[src/rtl/segdisp_scheduler.sv]
// segdisp_scheduler
//   Time-shares a 4-digit seven-segment display among NSRC 32-bit debug
//   sources.  Rotates round-robin over the enabled sources every DWELL cycles,
//   converts each value to sign + saturated 4-digit BCD with a sequential
//   double-dabble engine, and presents registered display words that only
//   change when a conversion completes.
//
// Ports
//   sys_clk     system clock
//   sys_rst_n   synchronous active-low reset
//   src_data    NSRC packed two's-complement sources, source i at [32i+31:32i]
//   src_valid   per-source display eligibility
//   hold        freezes the dwell timer
//   next_req    one-cycle pulse, advance to the next eligible source
//   disp_bcd    4 BCD digits, [15:12] = thousands
//   disp_neg    displayed value is negative
//   disp_ovf    magnitude exceeded 9999, digits saturated
//   disp_src    index of the displayed source
//   disp_valid  display outputs hold a converted value
//   busy        conversion in progress
//
// state     | meaning
// ----------+-----------------------------------------------------------
// S_IDLE    | no eligible source, display cleared
// S_SELECT  | capture target source, sign/magnitude, load shifter
// S_CONVERT | 14 double-dabble iterations
// S_PRESENT | register converted value onto the display outputs
// S_DWELL   | display stable; watch for advance, drop-out or data change
module segdisp_scheduler #(
    parameter int NSRC  = 4,
    parameter int DWELL = 50000000,
    parameter int IW    = 3
) (
    input  logic                 sys_clk,
    input  logic                 sys_rst_n,
    input  logic [NSRC*32-1:0]   src_data,
    input  logic [NSRC-1:0]      src_valid,
    input  logic                 hold,
    input  logic                 next_req,
    output logic [15:0]          disp_bcd,
    output logic                 disp_neg,
    output logic                 disp_ovf,
    output logic [IW-1:0]        disp_src,
    output logic                 disp_valid,
    output logic                 busy
);

    localparam int             CW      = (DWELL > 1) ? $clog2(DWELL) : 1;
    localparam logic [CW-1:0]  DW_LOAD = CW'(DWELL - 1);

    typedef enum logic [2:0] {
        S_IDLE, S_SELECT, S_CONVERT, S_PRESENT, S_DWELL
    } state_t;

    state_t              state, next_state;
    logic [IW-1:0]       cur_idx, nxt_idx;
    logic [31:0]         sel_data, sel_mag, cap;
    logic                sel_ovf, cur_valid, any_valid;
    logic [CW-1:0]       dwell_cnt;
    logic                pending_adv, tc_hit, adv_now, take_adv, going_idle;
    logic [3:0]          conv_cnt;
    logic [29:0]         shifter, dd_adj;
    logic                val_neg, val_ovf;
    logic [2*NSRC-1:0]   dbl_valid;
    logic [NSRC-1:0]     rot_valid;
    int                  adv_off, idx_sum;

    assign any_valid = |src_valid;

    // Source mux and eligibility of the current index.
    always_comb begin
        sel_data  = '0;
        cur_valid = 1'b0;
        for (int i = 0; i < NSRC; i++) begin
            if (cur_idx == IW'(i)) begin
                sel_data  = src_data[32*i +: 32];
                cur_valid = src_valid[i];
            end
        end
    end

    // Next eligible index after cur_idx, wrapping. Bit k of rot_valid is the
    // eligibility of index cur_idx+k+1 (mod NSRC); the lowest set bit wins.
    // With only the current source eligible this resolves back to cur_idx.
    always_comb begin
        dbl_valid = {src_valid, src_valid};
        rot_valid = NSRC'(dbl_valid >> (int'(cur_idx) + 1));
        adv_off   = 0;
        for (int k = NSRC - 1; k >= 0; k--) begin
            if (rot_valid[k]) adv_off = k + 1;
        end
        idx_sum = int'(cur_idx) + adv_off;
        if (idx_sum >= NSRC) idx_sum = idx_sum - NSRC;
        nxt_idx = IW'(idx_sum);
    end

    // 0x80000000 negates to itself, which reads as 2^31 unsigned: saturates.
    assign sel_mag = sel_data[31] ? (~sel_data + 32'd1) : sel_data;
    assign sel_ovf = (sel_mag > 32'd9999);

    // Expiry and next_req in the same cycle fold into one advance.
    assign tc_hit     = (state != S_IDLE) && !hold && (dwell_cnt == '0);
    assign adv_now    = pending_adv || tc_hit || next_req;
    assign going_idle = (state == S_DWELL) && !any_valid;
    assign take_adv   = (state == S_DWELL) && any_valid && (adv_now || !cur_valid);

    // Double-dabble step: add 3 to every BCD nibble >= 5 before the shift.
    always_comb begin
        dd_adj = shifter;
        for (int n = 0; n < 4; n++) begin
            if (shifter[14+4*n +: 4] >= 4'd5)
                dd_adj[14+4*n +: 4] = shifter[14+4*n +: 4] + 4'd3;
        end
    end

    // State register
    always_ff @(posedge sys_clk) begin
        if (!sys_rst_n) state <= S_IDLE;
        else            state <= next_state;
    end

    // Next-state logic
    always_comb begin
        next_state = state;
        case (state)
            S_IDLE:    if (any_valid) next_state = S_SELECT;
            S_SELECT:  next_state = S_CONVERT;
            S_CONVERT: if (conv_cnt == 4'd0) next_state = S_PRESENT;
            S_PRESENT: next_state = S_DWELL;
            S_DWELL: begin
                if (!any_valid)             next_state = S_IDLE;
                else if (take_adv)          next_state = S_SELECT;
                else if (sel_data != cap)   next_state = S_SELECT;
            end
            default:   next_state = S_IDLE;
        endcase
    end

    // Output logic
    always_comb begin
        busy = (state == S_SELECT) || (state == S_CONVERT);
    end

    // Source index, advance request and dwell timer. The timer is a down
    // counter reloaded with DWELL-1; a refresh does not reload it so the
    // rotation grid is kept.
    always_ff @(posedge sys_clk) begin
        if (!sys_rst_n) begin
            cur_idx     <= IW'(NSRC - 1);
            pending_adv <= 1'b0;
            dwell_cnt   <= DW_LOAD;
        end else begin
            if ((state == S_IDLE && any_valid) || take_adv)
                cur_idx <= nxt_idx;

            if (state == S_IDLE || take_adv || going_idle)
                pending_adv <= 1'b0;
            else if (tc_hit || next_req)
                pending_adv <= 1'b1;

            if (state == S_IDLE || take_adv || going_idle)
                dwell_cnt <= DW_LOAD;
            else if (!hold)
                dwell_cnt <= (dwell_cnt == '0) ? DW_LOAD : dwell_cnt - 1'b1;
        end
    end

    // Capture and conversion datapath
    always_ff @(posedge sys_clk) begin
        if (!sys_rst_n) begin
            cap      <= '0;
            val_neg  <= 1'b0;
            val_ovf  <= 1'b0;
            shifter  <= '0;
            conv_cnt <= '0;
        end else begin
            case (state)
                S_SELECT: begin
                    cap      <= sel_data;
                    val_neg  <= sel_data[31];
                    val_ovf  <= sel_ovf;
                    shifter  <= {16'd0, sel_ovf ? 14'd9999 : sel_mag[13:0]};
                    conv_cnt <= 4'd13;
                end
                S_CONVERT: begin
                    shifter  <= {dd_adj[28:0], 1'b0};
                    conv_cnt <= conv_cnt - 4'd1;
                end
                default: ;
            endcase
        end
    end

    // Display registers: loaded only in PRESENT, cleared on the edge that
    // enters IDLE so the drop-out is visible one cycle after it is seen.
    always_ff @(posedge sys_clk) begin
        if (!sys_rst_n) begin
            disp_bcd   <= '0;
            disp_neg   <= 1'b0;
            disp_ovf   <= 1'b0;
            disp_src   <= '0;
            disp_valid <= 1'b0;
        end else if (state == S_PRESENT) begin
            disp_bcd   <= shifter[29:14];
            disp_neg   <= val_neg;
            disp_ovf   <= val_ovf;
            disp_src   <= cur_idx;
            disp_valid <= 1'b1;
        end else if (state == S_IDLE || going_idle) begin
            disp_bcd   <= '0;
            disp_neg   <= 1'b0;
            disp_ovf   <= 1'b0;
            disp_src   <= '0;
            disp_valid <= 1'b0;
        end
    end

endmodule

[config.mk]
export PLATFORM = asap7
export DESIGN_NAME = segdisp_scheduler
export DESIGN_NICKNAME = d
export VERILOG_FILES = /design/src/rtl/segdisp_scheduler.sv
export SDC_FILE = /design/constraint.sdc
export NUM_CORES = 1
export LEC_CHECK = 0
export BUFFER_PORTS_ARGS = -buffer_cell BUFx2_ASAP7_75t_R
export CORE_ASPECT_RATIO = 0.5
export CORE_UTILIZATION = 55
export CORNER = BC
export CTS_CLUSTER_DIAMETER = 10
export DETAILED_ROUTE_END_ITERATION = 12
export PLACE_DENSITY = 0.81
export SKIP_CTS_REPAIR_TIMING = 1
export SLEW_MARGIN = 40
export SYNTH_ARGS = -nofsm -noshare
export SYNTH_HDL_FRONTEND = slang
export SYNTH_SLANG_ARGS = --single-unit
export TNS_END_PERCENT = 50
[constraint.sdc]
# times in ps, capacitances in fF
create_clock -name sys_clk -period 470 [get_ports sys_clk]
set_input_delay 141 -clock sys_clk [delete_from_list [all_inputs] [get_ports sys_clk]]
set_output_delay 141 -clock sys_clk [all_outputs]
set_load 5 [all_outputs]
==> qor.csv, run 1 <==
stage,metric,value,unit
cells_and_area,final_util,63.8,%
cells_and_area,finalNonFillerCells,1278,
cells_and_area,layout.nets,1321,
cells_and_area,diodes,0,
placed_design,pre_cts_slack,11.1,ps
floorplan,core_area,240,µm²
worst_hold_path,hold_depth,2,
synth,yosys.cell_count.top_type,AND2x2,
synth,synth.distinct_cells,44,
detailed_routing,first_pass_iters,4,
power,combPwrFrac,52.6,%
synth,yosys_register_bits,120,
synth,syn_area,136,µm²
setup_path,worstPathCellList,"BUFx6f, AND2x2, AO211x2, AO22x1, OR5x1, OR5x1, AO21x2, AO21x1, OR5x1, OR5x1, BUFx3, OAI22x1",
synth,netlist.area_leader.share,25.6,%
global_routing,grt_pass1_vias,9784,
detailed_routing,vias,10500,
synth,ys.flop_type,DFFHQNx1,
global_routing,grt_start_max_net_pins,72,
cells_and_area,synthToLayoutAreaGrowth,12.4,%
detailed_routing,drt_iter0_drc,355,
placed_design,gp_congestion,0.594,
sta,fin_tns_setup,0,ps
sta,timing.final.crit_share,90.1,%
sta,worst_pin_slew,175,ps
setup_path,cp-end-kind,flip-flop,
floorplan,die_width,24.3,µm
power,power_frac_seq,21.0,%
synth,async_flop_share,0,%
setup_path,reg2reg_slack,47,ps
detailed_routing,routed_wl,3010,µm
power,power_switching,894,µW
global_routing,grt_usage,11.4,%
cells_and_area,multiInputGateArea,91.1,µm²
sta,clock-skew-final,4.88,ps
sta,grt_setup_unrepaired,no,
setup_path,critPathTopFamily,simple AND/OR/NAND/NOR gates,
setup_path,cpMaxStageDelayCell,OR5x1,
cells_and_area,seq_area,35.0,µm²
cells_and_area,drive_gt1_share,48.7,%
setup_path,cp.depth,12,
global_routing,grt-ovfl-total,0,
floorplan,dieArea,319,µm²
placed_design,dp.cells,1246,
synth,synth.avg_cell_area,0.128,µm²
sta,period_needed,423,ps
power,p_int,1440,µW
placed_design,dp_hpwl,2320,µm
clock_network,cts_buffers,17,
floorplan,io_pins,159,
synth,yosys-top-cells-area,"DFFHQNx1 (26%), AND2x2 (7.9%), AO211x2 (7.5%)",
detailed_routing,detail-route-antenna-nets,0,
synth,synth-seq-area-share,25.6,%
clock_network,cts-root-buf,BUFx8,
setup_path,cp.arrival,468,ps
sta,hold_viol,0,
flow_run,drv_cap,0,
clock_network,clk_pin_slew_worst_paths,10,ps
cells_and_area,nFillCells,1231,
clock_network,cts_tree,done,
synth,synth_common_cells,"AND2x2 (123), DFFHQNx1 (120), NAND2x1 (99), INVx1 (78), BUFx2 (63)",
setup_path,crit_top_cell,OR5x1,
floorplan,num_rows,40,
power,clkPwrFrac,26.3,%
floorplan,die_h,13.1,µm
setup_path,critPathBufInv,2,
power,p_leak,0.0982,µW
synth,synth_area_leader_cell,DFFHQNx1,
clock_network,htree_levels,4,
power,power.share.switching,38.3,%
run_status,outcome,finished clean,
worst_hold_path,hold_class,reg2reg,
global_routing,grt_pass1_wl,4800,µm
clock_network,cts_buffer_depth,2,
synth,synth_warnings,1,
sta,slew_viol_final,0,
detailed_routing,vias_per_cell,8.20,
power,ir_worst_vdd,0.00557,V
detailed_routing,drc,0,
clock_network,clk_latency,59,ps
setup_path,cp_max_fo,58,
setup_path,cp-start-kind,flip-flop,
sta,max_freq,2360,MHz
detailed_routing,avgRoutedWirePerCell,2.36,µm
sta,finalWorstSetupSlack,46.6,ps
clock_network,clock-sinks,120,
setup_path,ff2ff_path_depth,12,
sta,setup_viol,0,
synth,syn-num-nets,1198,
synth,synthCells,1062,
sta,relSlewSlack,45.3,%
setup_path,path_class,reg2reg,
setup_path,slowest_delay,52,ps
placed_design,io_buffer_count,157,
floorplan,start_util,56.8,%
power,powerDensity,15200,nW/µm²
sta,whs,41.6,ps
setup_path,cp.required,515,ps
per-layer routing:
layer  track usage [%]  share of wire (%)  wire length (µm)
M2                27.2                 38              1160
M4                4.20                 13               389
M3                21.6                 45              1370
M7                   0                  0                 0
M5                2.93                3.3                99
M6                   0                  0                 0
tightest hold or removal path, delay by kind of cell (launching register included):
family           cells  cell delay, ps
AND/OR/NAND/NOR      1              13
AO/OA/AOI/OAI        1               5
flip-flops           1              37
power groups by stage:
| stage | sequential, µW | combinational [µW] | clock (µW) |
|---|---|---|---|
| floorplan | 492 | 1070 | 0 |
| global placement | 500 | 1200 | 0 |
| detailed placement | 500 | 1210 | 0 |
| CTS | 490 | 1220 | 616 |
| global route | 492 | 1270 | 629 |
| finish | 491 | 1230 | 614 |
layout make-up:
type / count / share of cell area [%]
clock buffer: 25 / 4.37
clock inverter: 7 / 0.418
inverter: 80 / 2.32
multi-input combinational: 782 / 59.4
sequential: 120 / 22.8
tap: 80 / 1.52
tie: 1 / 0.0285
timing repair buffer: 183 / 9.13
path summary, 6_finish.rpt:
path | start | endpoint
max reg2reg | cur_idx[1] | shifter[7]
max | cur_idx[1] | shifter[7]
min reg2reg | shifter[12] | shifter[13]
min | shifter[12] | shifter[13]
cells by family (layout without fill, tap and decap cells):
logic type / after synthesis / after routing / synth area share (%)
AO/OA/AOI/OAI: 313 / 313 / 31.9
flip-flops: 120 / 120 / 25.6
AND/OR/NAND/NOR: 409 / 409 / 27.8
buffers and inverters: 159 / 295 / 7.58
other: 1 / 1 / 0.0321
XOR/XNOR: 60 / 60 / 7.05
layout by cell type, fill, tap and decap left out, types with 4 or more instances in the layout:
cell      Yosys  routed
NAND2x1      99      99
AO211x2      44      44
DFFHQNx1    120     119
BUFx2        63     159
OAI22x1      37      37
AOI22x1      10      10
NOR2x1       27      27
OR2x2        23      23
AO221x1       4       4
AO21x1       35      35
NAND3x1       6       6
BUFx16f       0      16
AND5x1       13      13
OR4x1        14      14
OA211x2      61      61
OA21x2       33      33
AOI21x1      13      13
OAI21x1      21      21
AO22x1       11      11
XOR2x2        9       9
AND3x1       34      34
BUFx6f        7       5
INVx1        78      78
OR5x1        18      18
AOI211x1      9       9
OA22x2        8       8
OR3x1        24      22
BUFx3         6      21
AND2x2      123     123
AND4x1       24      24
AO32x1       14      14
XNOR2x2      51      51
INVx3         2       5
state kept, by name, indices dropped and copies added (netlist names), 2 cells and up:
signal,flops
disp_src,2
cap,32
disp_bcd,16
cur_idx,2
conv_cnt,4
shifter,30
dwell_cnt,26
state,3
metrics by stage:
| stage | area, µm² | total power [µW] |
|---|---|---|
| final | 153 | 2330 |
| after global routing | 153 | 2390 |
| after CTS | 153 | 2320 |
| after detailed placement | 146 | 1710 |
| after global placement | 146 | 1700 |
| after floorplan | 136 | 1560 |
Note: power is estimated with default switching activity, not from simulation.
==> run 2: changes to the inputs <==
--- a/config.mk
+++ b/config.mk
@@ -6,12 +6,14 @@
 export NUM_CORES = 1
 export LEC_CHECK = 0
 export BUFFER_PORTS_ARGS = -buffer_cell BUFx2_ASAP7_75t_R
+export CELL_PAD_IN_SITES_DETAIL_PLACEMENT = 0
+export CELL_PAD_IN_SITES_GLOBAL_PLACEMENT = 1
 export CORE_ASPECT_RATIO = 0.5
-export CORE_UTILIZATION = 55
+export CORE_UTILIZATION = 46
 export CORNER = BC
 export CTS_CLUSTER_DIAMETER = 10
 export DETAILED_ROUTE_END_ITERATION = 12
-export PLACE_DENSITY = 0.81
+export PLACE_DENSITY = 0.85
 export SKIP_CTS_REPAIR_TIMING = 1
 export SLEW_MARGIN = 40
 export SYNTH_ARGS = -nofsm -noshare
==> qor.csv, run 2 (synthesis results as in run 1) <==
stage,metric,value,unit,change
run_status,outcome,finished clean,,
clock_network,clk_pin_slew_worst_paths,10,ps,about the same
cells_and_area,largest_reg_flops,32,,unchanged
power,p_int,1530,µW,+6.2%
clock_network,clk_latency,63,ps,+4 ps
cells_and_area,synthToLayoutAreaGrowth,13.7,%,
floorplan,start_util,47.3,%,-9.5 points
cells_and_area,layout.nets,1321,,unchanged
clock_network,cts_buffer_depth,2,,unchanged
power,power_frac_seq,20.3,%,-0.7 points
global_routing,grt_pass1_wl,4760,µm,-0.87%
detailed_routing,detail-route-antenna-nets,0,,unchanged
setup_path,worstReg2RegEnd,shifter[4],,
cells_and_area,regMostFlops,cap,,
global_routing,grt_pass1_vias,9593,,-2.0%
setup_path,critPathBufInv,2,,unchanged
setup_path,cp-start-kind,flip-flop,,
flow_run,drv_cap,0,,unchanged
floorplan,num_rows,44,,+10%
sta,relSlewSlack,37.9,%,-7.5 points
cells_and_area,final_cell_mix,"BUFx2 (157), AND2x2 (123), DFFHQNx1 (119)",,
clock_network,cts_tree,done,,
sta,setup_viol,0,,unchanged
floorplan,io_pins,159,,unchanged
power,power_switching,896,µW,+0.30%
power,clkPwrFrac,29.8,%,+3.5 points
floorplan,die_width,26.4,µm,+8.6%
setup_path,cp_max_fo,35,,-40%
floorplan,dieArea,374,µm²,+17%
power,powerDensity,15600,nW/µm²,+2.8%
detailed_routing,dr_wl_m3,1390,µm,+1.5%
power,ir_worst_vdd,0.00465,V,-17%
sta,fin_tns_setup,0,ps,unchanged
setup_path,crit_top_cell,OR5x1,,
setup_path,cpMaxStageDelayCell,DFFHQNx2,,
sta,hold_viol,0,,unchanged
detailed_routing,drt_iter0_drc,188,,-47%
detailed_routing,vias_per_cell,8.07,,-1.7%
setup_path,worstPathCellList,"BUFx3, AND2x2, AO211x2, AO22x1, OR5x1, OR5x1, AO21x2, AO21x1, OR5x1, OR5x1, BUFx3, OAI22x1",,
power,power.share.switching,37.0,%,-1.3 points
placed_design,io_buffer_count,157,,unchanged
power,combPwrFrac,49.9,%,-2.7 points
cells_and_area,final_util,53.7,%,-10 points
sta,clock-skew-final,9.96,ps,+5.08 ps
sta,max_freq,2360,MHz,about the same
cells_and_area,largestRegisters,"cap x32, shifter x30, dwell_cnt x26",,
setup_path,endpoint,shifter[4],,
setup_path,cp.depth,12,,unchanged
global_routing,grt_usage,9.88,%,-1.6 points
detailed_routing,routed_wl,3070,µm,+1.8%
sta,grt_setup_unrepaired,no,,
sta,period_needed,424,ps,+0.273 ps
clock_network,htree_levels,4,,unchanged
detailed_routing,drc,0,,unchanged
setup_path,path_class,reg2reg,,
setup_path,reg2reg_slack,46,ps,about the same
sta,worst_pin_slew,199,ps,+23.9 ps
clock_network,cts-root-buf,BUFx8,,
setup_path,slowest_delay,58,ps,+7 ps
floorplan,core_area,289,µm²,+20%
placed_design,dp_hpwl,2360,µm,+1.9%
setup_path,cp.arrival,472,ps,+4 ps
worst_hold_path,hold_class,reg2reg,,
sta,slew_viol_final,0,,unchanged
clock_network,clock-sinks,120,,unchanged
detailed_routing,first_pass_iters,4,,unchanged
clock_network,cts_buffers,17,,unchanged
power,p_leak,0.0996,µW,+1.3%
detailed_routing,avgRoutedWirePerCell,2.39,µm,+1.2%
detailed_routing,vias,10400,,-1.0%
setup_path,critPathTopFamily,simple AND/OR/NAND/NOR gates,,
cells_and_area,mostFrequentLayoutCell,BUFx2,,
setup_path,ff2ff_path_depth,12,,unchanged
sta,timing.final.crit_share,90.2,%,about the same
cells_and_area,diodes,0,,unchanged
setup_path,crit_start,cur_idx[1],,
detailed_routing,wl_m2,1260,µm,+8.7%
cells_and_area,nFillCells,1478,,+20%
global_routing,grt_start_max_net_pins,72,,unchanged
detailed_routing,wl_m4,306,µm,-21%
global_routing,grt-ovfl-total,0,,unchanged
cells_and_area,drive_gt1_share,48.7,%,unchanged
setup_path,cp.required,518,ps,+4 ps
setup_path,cp-end-kind,flip-flop,,
placed_design,gp_congestion,0.601,,+1.2%
floorplan,die_h,14.2,µm,+7.9%
setup_path,r2r-start,cur_idx[1],,
-- run 2: changes by cell type in the layout (fill, tap and decap cells not counted) --
| cell | delta |
|---|---|
| INVx3 | -2 |
| BUFx3 | +2 |
| BUFx12 | -1 |
| BUFx24 | +4 |
| BUFx2 | -2 |
| CKINVDCx6p67 | +1 |
| BUFx6f | -2 |
-- run 2: layer usage --
| layer | share of wire, % | track usage [%] | vias to the layer above |
|---|---|---|---|
| M1 | - | - | 4069 |
| M7 | 0 | 0 | - |
| M5 | 3.8 | 2.49 | 0 |
| M2 | 41 | 23.6 | 5511 |
| M4 | 10 | 3.03 | 123 |
| M3 | 45 | 18.9 | 672 |
| M6 | 0 | 0 | 0 |
-- run 2: cell type report --
cell class	instances	area, µm²	share of cell area, %
timing repair buffer	183	13.9	8.96
multi-input combinational	782	91.1	58.7
clock buffer	26	8.08	5.21
tap	88	2.57	1.65
inverter	80	3.56	2.29
clock inverter	6	0.846	0.545
sequential	120	35.0	22.6
tie	1	0.0437	0.0282
-- run 2: stage by stage --
stage | instances | hold WS [ps] | total power, µW | cell area (µm²) | setup WS, ps
5_1_grt | 1286 | 44.9 | 2490 | 155 | 38.9
6_report | 1286 | 42.2 | 2420 | 155 | 46.3
2_1_floorplan | 1062 | 41.7 | 1560 | 136 | 29.3
4_1_cts | 1286 | 43.3 | 2420 | 155 | 53.9
3_3_place_gp | 1254 | 42.8 | 1690 | 146 | 17.5
3_5_place_dp | 1254 | 43.7 | 1700 | 146 | 13.8
-- run 2: how the worst min path moves through the flow --
stage | start | to | slack [ps] | cells past startpoint
after floorplan | shifter[12] | shifter[13] | 42 | 2
after global placement | shifter[12] | shifter[13] | 43 | 2
after detailed placement | shifter[12] | shifter[13] | 44 | 2
after CTS | shifter[12] | shifter[13] | 43 | 2
after global routing | shifter[4] | shifter[5] | 45 | 2
final | shifter[4] | shifter[5] | 42 | 2
-- run 2: worst register-to-register path, stage by stage, from the launching register on --
cell and delay [ps]:
DFFHQNx2 58, BUFx3 43, AND2x2 27, AO211x2 21
AO22x1 22, OR5x1 51, OR5x1 41, AO21x2 24
AO21x1 15, OR5x1 34, OR5x1 37, BUFx3 22
OAI22x1 13
-- run 2: power by group through the flow --
stage	Sequential, µW	Combinational [µW]	Clock (µW)
2_1_floorplan	492	1070	0
3_3_place_gp	502	1190	0
3_5_place_dp	502	1200	0
4_1_cts	492	1200	724
5_1_grt	494	1250	738
6_report	492	1210	722
==> run 3: changes to the inputs <==
--- a/config.mk
+++ b/config.mk
@@ -9,11 +9,13 @@
 export CELL_PAD_IN_SITES_DETAIL_PLACEMENT = 0
 export CELL_PAD_IN_SITES_GLOBAL_PLACEMENT = 1
 export CORE_ASPECT_RATIO = 0.5
-export CORE_UTILIZATION = 46
+export CORE_UTILIZATION = 47
 export CORNER = BC
+export CTS_BUF_LIST = BUFx8_ASAP7_75t_R
 export CTS_CLUSTER_DIAMETER = 10
 export DETAILED_ROUTE_END_ITERATION = 12
-export PLACE_DENSITY = 0.85
+export MAX_ROUTING_LAYER = M5
+export PLACE_DENSITY = 0.86
 export SKIP_CTS_REPAIR_TIMING = 1
 export SLEW_MARGIN = 40
 export SYNTH_ARGS = -nofsm -noshare
==> qor.csv, run 3 (synthesis results as in run 1) <==
stage,metric,value,unit,change
sta,timing.final.crit_share,88.1,%,-2.0 points
cells_and_area,final_cell_mix,"BUFx2 (157), AND2x2 (123), DFFHQNx1 (119)",,
sta,period_needed,414,ps,-9.50 ps
cells_and_area,drive_gt1_share,49.0,%,+0.22 points
floorplan,num_rows,44,,unchanged
power,ir_worst_vdd,0.00400,V,-14%
detailed_routing,vias,10300,,-0.78%
sta,relSlewSlack,45.4,%,+7.5 points
global_routing,grt-ovfl-total,0,,unchanged
cells_and_area,diodes,0,,unchanged
floorplan,start_util,47.8,%,+0.53 points
sta,max_freq,2410,MHz,+2.3%
setup_path,cp-start-kind,flip-flop,,
cells_and_area,synthToLayoutAreaGrowth,11.1,%,
setup_path,cp.required,507,ps,-11 ps
setup_path,cp-end-kind,flip-flop,,
sta,setup_viol,0,,unchanged
clock_network,cts-root-buf,BUFx8,,
cells_and_area,largestRegisters,"cap x32, shifter x30, dwell_cnt x26",,
run_status,outcome,finished clean,,
global_routing,grt_pass1_vias,9611,,+0.19%
placed_design,io_buffer_count,157,,unchanged
setup_path,path_class,reg2reg,,
sta,grt_setup_unrepaired,no,,
sta,hold_viol,0,,unchanged
cells_and_area,mostFrequentLayoutCell,BUFx2,,
placed_design,dp_hpwl,2390,µm,+1.0%
detailed_routing,avgRoutedWirePerCell,2.35,µm,-1.5%
clock_network,cts_buffers,17,,unchanged
floorplan,dieArea,367,µm²,-1.9%
setup_path,cp.arrival,451,ps,-21 ps
floorplan,die_h,14.0,µm,-0.92%
detailed_routing,drt_iter0_drc,208,,+11%
clock_network,htree_levels,4,,unchanged
detailed_routing,detail-route-antenna-nets,0,,unchanged
power,p_leak,0.0958,µW,-3.8%
detailed_routing,dr_wl_m3,1360,µm,-2.4%
sta,slew_viol_final,0,,unchanged
cells_and_area,multiInputGateArea,91.1,µm²,unchanged
floorplan,core_area,285,µm²,-1.1%
detailed_routing,drc,0,,unchanged
sta,clock-skew-final,4.34,ps,-5.62 ps
cells_and_area,fin_area,152,µm²,-2.3%
clock_network,clk_pin_slew_worst_paths,13,ps,+3 ps
cells_and_area,nFillCells,1452,,-1.8%
global_routing,grt_pass1_wl,4770,µm,about the same
detailed_routing,wl_m2,1300,µm,+3.3%
power,powerDensity,13800,nW/µm²,-12%
cells_and_area,final_util,53.1,%,-0.63 points
cells_and_area,layout.nets,1332,,+0.83%
setup_path,cp_max_fo,29,,-17%
sta,worst_pin_slew,175,ps,-24.1 ps
placed_design,pre_cts_slack,18.2,ps,+4.34 ps
cells_and_area,regMostFlops,cap,,
global_routing,grt_start_max_net_pins,72,,unchanged
flow_run,drv_cap,0,,unchanged
detailed_routing,wl_m4,286,µm,-6.5%
clock_network,cts_buffer_depth,2,,unchanged
cells_and_area,largest_reg_flops,32,,unchanged
sta,fin_tns_setup,0,ps,unchanged
placed_design,gp_congestion,0.685,,+14%
sta,whs,43.1,ps,+0.943 ps
detailed_routing,vias_per_cell,7.94,,-1.6%
sta,finalWorstSetupSlack,55.8,ps,+9.50 ps
clock_network,clk_latency,49,ps,-14 ps
worst_hold_path,hold_class,reg2reg,,
floorplan,die_width,26.1,µm,-0.99%
clock_network,clock-sinks,120,,unchanged
detailed_routing,first_pass_iters,4,,unchanged
placed_design,placed_cell_area,147,µm²,+0.66%
detailed_routing,routed_wl,3050,µm,-0.62%
floorplan,io_pins,159,,unchanged
clock_network,cts_tree,done,,
cells_and_area,seq_area,35.0,µm²,unchanged
global_routing,grt_usage,13.1,%,+3.2 points
## run 3: cell types whose count changed in the layout (fill, tap and decap cells not counted), sizes merged
cell / previous run / this run
BUF: 209 / 214
INV: 85 / 92
CKINVDC: 1 / 0
## run 3: layout make-up
type                            instances  share of cell area [%]
Inverter                               80                    2.35
Tie cell                                1                  0.0289
Clock inverter                         12                   0.625
Sequential cell                       120                    23.1
Timing Repair Buffer                  194                    9.80
Multi-Input combinational cell        782                    60.1
Tap cell                               88                    1.69
Clock buffer                           20                    2.31
## run 3: per-layer routing
layer / vias up / global-route usage [%] / part of all wire, %
M5: 0 / 2.59 / 3.5
M7: - / - / 0
M4: 127 / 2.76 / 9.4
M2: 5481 / 25.0 / 43
M6: 0 / - / 0
M1: 4091 / - / -
M3: 595 / 18.7 / 44
## run 3: path summary, 6_finish.rpt
kind	end	depth (start not counted)	startpoint	slack, ps
setup / recovery	shifter[6]	12	cur_idx[1]	56
hold / removal	shifter[13]	2	shifter[12]	43
setup reg to reg	shifter[6]	12	cur_idx[1]	56
hold reg to reg	shifter[13]	2	shifter[12]	43
## run 3: stage by stage
step	total power [µW]	cells
final	2100	1297
after detailed placement	1720	1265
after CTS	2090	1297
after global placement	1710	1265
after floorplan	1560	1062
after global routing	2160	1297
## run 3: report_power, final
| group | total (µW) | switching (µW) | internal (µW) | leakage [µW] |
|---|---|---|---|---|
| logic | 1230 | 647 | 583 | 0.0732 |
| clock network | 377 | 172 | 205 | 0.00371 |
| registers | 489 | 39.0 | 450 | 0.0189 |
| total | 2100 | 858 | 1240 | 0.0958 |
## run 3: worst max-delay path, cell delays in order (launching register included)
cell	delay [ps]
DFFHQNx2	52
INVx3	23
BUFx6f	25
AO211x2	29
AO22x1	25
OR4x1	35
OR5x1	39
AO21x2	24
AO21x1	15
OR5x1	34
OR5x1	39
BUFx3	20
OAI22x1	11
